===== src/rtl/filt_pkg.sv =====
// Shared types and constants for the IIR inverse filter.
package filt_pkg;

    // 32-bit two's complement sample; all arithmetic wraps at this width.
    typedef logic signed [31:0] sample_t;

    typedef enum logic [1:0] {
        IDLE = 2'd0,
        MAC  = 2'd1,
        OUT  = 2'd2
    } state_t;

    localparam int M_DEFAULT = 4;

endpackage


===== src/rtl/iir_history.sv =====
// M-deep delay line of past outputs; shifts once per output handshake,
// all taps readable in parallel. taps[0] is the most recent output.
module iir_history
    import filt_pkg::*;
#(
    parameter int M = M_DEFAULT
) (
    input  logic    clk,
    input  logic    reset,
    input  logic    shift_en,
    input  sample_t din,
    output sample_t taps [0:M-1]
);

    sample_t hist_q [0:M-1];
    sample_t hist_d [0:M-1];

    // Next history: push din at the front when shifting, otherwise hold.
    always_comb begin
        hist_d = hist_q;
        if (shift_en) begin
            hist_d[0] = din;
            for (int i = 1; i < M; i++) begin
                hist_d[i] = hist_q[i-1];
            end
        end
    end

    // History register with asynchronous clear.
    always_ff @(posedge clk or negedge reset) begin
        if (!reset) begin
            for (int i = 0; i < M; i++) begin
                hist_q[i] <= '0;
            end
        end else begin
            hist_q <= hist_d;
        end
    end

    assign taps = hist_q;

endmodule


===== src/rtl/iir_inverse_filter.sv =====
// All-pole IIR that undoes a monic FIR encoder:
//   y[n] = x[n] - sum(k=1..M) coeffs[k] * y[n-k]
// One shared multiplier walks the taps, one per MAC cycle.
//
// state | meaning
// IDLE  | waiting for din; din_ready high once out of reset
// MAC   | accumulating tap k (k = 1..M), one tap per cycle
// OUT   | result on dout, held until dout_ready
//
// An accepted sample spends its acceptance cycle plus M MAC cycles before
// OUT is entered; OUT lasts at least one cycle, so back-to-back throughput
// is one sample per M+2 cycles.
module iir_inverse_filter
    import filt_pkg::*;
#(
    parameter int M = M_DEFAULT
) (
    input  logic               clk,
    input  logic               reset,
    input  logic signed [31:0] coeffs [0:M],
    input  logic signed [31:0] din,
    input  logic               din_valid,
    output logic               din_ready,
    output logic signed [31:0] dout,
    output logic               dout_valid,
    input  logic               dout_ready
);

    state_t   state_q, state_d;
    logic [3:0] k_q, k_d;
    sample_t  acc_q, acc_d;
    sample_t  snap_q [0:M-1];
    sample_t  snap_d [0:M-1];
    // Low during reset so din_ready only rises on the first edge after release.
    logic     init_q, init_d;

    sample_t  hist_taps [0:M-1];
    sample_t  snap_sel;
    sample_t  hist_sel;
    sample_t  prod;
    logic     accept;
    logic     hist_shift;

    assign accept     = (state_q == IDLE) && init_q && din_valid;
    assign hist_shift = (state_q == OUT) && dout_ready;

    iir_history #(.M(M)) u_history (
        .clk      (clk),
        .reset    (reset),
        .shift_en (hist_shift),
        .din      (acc_q),
        .taps     (hist_taps)
    );

    // Route coefficient k and output y[n-k] to the single multiplier.
    always_comb begin
        snap_sel = '0;
        hist_sel = '0;
        for (int i = 0; i < M; i++) begin
            if (k_q == 4'(i + 1)) begin
                snap_sel = snap_q[i];
                hist_sel = hist_taps[i];
            end
        end
    end

    // 32-bit product; upper bits are discarded so the result wraps.
    assign prod = snap_sel * hist_sel;

    // State register.
    always_ff @(posedge clk or negedge reset) begin
        if (!reset) begin
            state_q <= IDLE;
        end else begin
            state_q <= state_d;
        end
    end

    // Next-state logic.
    always_comb begin
        state_d = state_q;
        case (state_q)
            IDLE:    if (accept) state_d = MAC;
            MAC:     if (k_q == 4'(M)) state_d = OUT;
            OUT:     if (dout_ready) state_d = IDLE;
            default: state_d = IDLE;
        endcase
    end

    // Datapath next values: load on accept, accumulate in MAC, hold in OUT.
    always_comb begin
        acc_d  = acc_q;
        k_d    = k_q;
        snap_d = snap_q;
        init_d = 1'b1;
        case (state_q)
            IDLE: begin
                if (accept) begin
                    acc_d = din;
                    k_d   = 4'd1;
                    for (int i = 0; i < M; i++) begin
                        snap_d[i] = coeffs[i+1];
                    end
                end
            end
            MAC: begin
                acc_d = acc_q - prod;
                k_d   = k_q + 4'd1;
            end
            default: ;
        endcase
    end

    // Datapath registers.
    always_ff @(posedge clk or negedge reset) begin
        if (!reset) begin
            acc_q  <= '0;
            k_q    <= '0;
            init_q <= 1'b0;
            for (int i = 0; i < M; i++) begin
                snap_q[i] <= '0;
            end
        end else begin
            acc_q  <= acc_d;
            k_q    <= k_d;
            init_q <= init_d;
            snap_q <= snap_d;
        end
    end

    // Output decode from the current state.
    always_comb begin
        din_ready  = (state_q == IDLE) && init_q;
        dout_valid = (state_q == OUT);
        dout       = acc_q;
    end

endmodule

===== config.mk =====
export PLATFORM = asap7
export DESIGN_NAME = iir_inverse_filter
export DESIGN_NICKNAME = d
export VERILOG_FILES = /design/src/rtl/filt_pkg.sv /design/src/rtl/iir_history.sv /design/src/rtl/iir_inverse_filter.sv
export SDC_FILE = /design/constraint.sdc
export NUM_CORES = 2
export LEC_CHECK = 0
export BUFFER_PORTS_ARGS = -buffer_cell BUFx4_ASAP7_75t_R
export CORE_UTILIZATION = 40
export CORNER = TC
export CTS_BUF_LIST = BUFx4_ASAP7_75t_R
export DETAILED_ROUTE_END_ITERATION = 8
export PLACE_DENSITY_LB_ADDON = 0.25
export SETUP_SLACK_MARGIN = 10.0
export SLEW_MARGIN = 0
export SYNTH_ARGS = -nofsm -noshare
export SYNTH_HDL_FRONTEND = slang
export SYNTH_SLANG_ARGS = --single-unit

===== constraint.sdc =====
# times in ps, capacitances in fF
create_clock -name clk -period 1205 [get_ports clk]
set_input_delay 180.75 -clock clk [delete_from_list [all_inputs] [get_ports clk]]
set_output_delay 180.75 -clock clk [all_outputs]
set_load 1 [all_outputs]

==> results.json <==
{
  "die_w_um": 35.3,
  "dp_slack_ps": -116,
  "clock_skew_ps": 12.3,
  "hold_viol_final": 0,
  "reg2reg_from": "k_q[0]$_DFFE_PN0P_",
  "core-area_mm2": 0.00109,
  "wl_per_cell_um": 2.65,
  "totalWireLength_mm": 12.1,
  "cts-root-to-sink-buffers": 3,
  "reg2reg_setup_slack_ps": -105,
  "violations": "max-slew violations, negative setup slack",
  "seq_area_frac_synth_pct": 25.3,
  "row_count": 122,
  "place_area_um2": 501,
  "synth_flop_cell": "DFFASRHQNx1",
  "synth_area_um2": 443,
  "grt.total_usage_pct": 11.5,
  "ys_types": 39,
  "cts_tree": "done",
  "slew_headroom_pct": -12.5,
  "drc_errors": 0,
  "outcome": "finished, violations left",
  "netlist_instances": 3493,
  "synth_common_cells": "INVx1 (687), OR2x2 (479), FAx1 (437)",
  "final_area_um2": 517,
  "viasPerCell": 7.10,
  "cpPeakStageDelay_ps": 77,
  "synth_top_area_share_pct": 25.3,
  "cp_data_required_time_ps": 1295,
  "yosys-top-cells-area": "DFFASRHQNx1 (25%), FAx1 (20%), OR2x2 (9.5%)",
  "path_clk_slew_ps": 18,
  "multi_input_area_um2": 288,
  "die_y_um": 35.3,
  "insertedDiodeCount": 0,
  "postRouteAntennaNets": 0,
  "setup_viol": 3,
  "grt_pass1_vias": 29000,
  "fin_crit_ps": 1310,
  "place.gp.congestion": 0.596,
  "drt_iter0_drc": 826,
  "async_flop_share_pct": 100,
  "regArea_um2": 112,
  "grt_start_max_net_pins": 161,
  "setup_ws_ps": -105,
  "critPathLaunchType": "flop",
  "grt_overflow": 0,
  "drv_cap": 0,
  "cts_htree_levels": 2,
  "start_util_pct": 40.5,
  "cp_max_fo": 17,
  "clk_latency_ps": 112,
  "area_growth_pct": 16.8,
  "crit_arrival_ps": 1399,
  "final-max-slew-violation-count": 51,
  "min_path_cells": 1,
  "yosys.area.top_type": "DFFASRHQNx1",
  "grt_pass1_wl_mm": 17.4,
  "worstSetupPathType": "reg2reg",
  "critPathLaunch": "k_q[0]$_DFFE_PN0P_",
  "nNetsFinal": 4867,
  "crit_slowest_cell": "FAx1",
  "critPathCaptureType": "flop",
  "avgSynthCellArea_um2": 0.127,
  "tns_ps": -186,
  "clock-sinks": 295,
  "fillers": 5957,
  "synth_warnings": 1,
  "fin_crit_sh_pct": 109,
  "timing.fmax_mhz": 764,
  "hold_end": "u_history.taps[31]$_DFFE_PN0P_",
  "hold_class": "reg2reg",
  "fin_util_pct": 47.3,
  "hold_start": "u_history.taps[31]$_DFFE_PN0P_",
  "pin_count": 230,
  "vias": 32500,
  "dp_hpwl_mm": 9.19,
  "dieArea_mm2": 0.00124,
  "cts_root_buffer": "BUFx4",
  "r2r-end": "dout[31]$_DFFE_PN0P_",
  "tightestPinTransition_ps": 360,
  "layout-drive-gt1-share_pct": 42.0,
  "ys_ff_latch": 295,
  "drtPass1Iterations": 6,
  "io_buffers": 197,
  "synthMostInstantiatedCell": "INVx1",
  "r2r.worst_path.cells": 34,
  "rsz0062_at_grt": "yes",
  "numCtsBuffers": 53
}
==> logic make-up after synthesis <==
group / synth area share, %
compound gates: 13.8
xor+xnor: 8.75
fa+ha+maj: 21.2
buf+inv: 10.0
flops: 25.3
other cells: 0.00988
simple gates: 20.9
==> stage by stage <==
| stage | cells | hold WS (ps) |
|---|---|---|
| detailed placement | 4418 | 57.2 |
| floorplan | 3788 | 55.0 |
| finish | 4572 | 56.4 |
| global placement | 4418 | 56.9 |
| CTS | 4545 | 56.8 |
| global route | 4572 | 58.2 |
==> flip-flops by register name, summed over array words and instances, names as in the netlist <==
signal	count
state_q	2
u_history.taps	128
init_q	1
k_q	4
dout	32
snap_q	128
==> worst max-delay path by stage <==
stage | endpoint | cells past startpoint
finish | dout[31]$_DFFE_PN0P_ | 34
global route | dout[31]$_DFFE_PN0P_ | 34
CTS | dout[31]$_DFFE_PN0P_ | 35
detailed placement | dout[31]$_DFFE_PN0P_ | 33
global placement | dout[31]$_DFFE_PN0P_ | 33
floorplan | dout[31]$_DFFE_PN0P_ | 37
==> placed cells by master, fill, tap and decap left out, types with 58 or more instances in the layout <==
master         n
NOR2x1       238
XOR2x2        72
FAx1         437
AOI21x1      104
AO21x1       189
OA21x2       137
XNOR2x2      163
AND2x2       130
INVx1        685
OR2x2        479
DFFASRHQNx1  295
TIEHIx1      296
NAND2x1      104
OA222x2       58
BUFx4        268
BUFx3        320
==> cell type report <==
class	instances	area share [%]
multi-input combinational	2326	55.7
sequential	295	21.6
timing repair buffer	574	11.0
inverter	688	5.83
tie	296	2.50
tap	306	1.73
clock buffer	72	1.42
clock inverter	15	0.189
==> timing repair <==
| action | in CTS | in global routing |
|---|---|---|
| hold buffers | 0 | 0 |
| setup endpoints to repair | 4 | 11 |
| pin swaps | 52 | 75 |
| resized for setup | 15 | 23 |
| setup buffers | 31 | 20 |
| cloned | 9 | 7 |
==> worst max-delay path, delay by kind of cell (launching register included) <==
| family | cells | cell delay, ps |
|---|---|---|
| DFF | 1 | 73 |
| AOI/OAI and AO/OA | 5 | 185 |
| xor gates and xnor gates | 2 | 58 |
| buffers and inverters | 8 | 190 |
| adders and majority gates | 14 | 586 |
| and+or+nand+nor | 5 | 174 |
==> routing by layer <==
| metal | up-vias | wire [um] | track usage [%] |
|---|---|---|---|
| M7 | - | 0 | 0 |
| M3 | 2261 | 6000 | 23.5 |
| M2 | 19000 | 4230 | 27.6 |
| M6 | 0 | 0 | 0 |
| M5 | 0 | 312 | 1.89 |
| M4 | 295 | 1580 | 3.23 |
| M1 | 10900 | - | - |
Power is not shown: default switching activity piles up to over one toggle a cycle in this logic, so the estimate is an artifact.
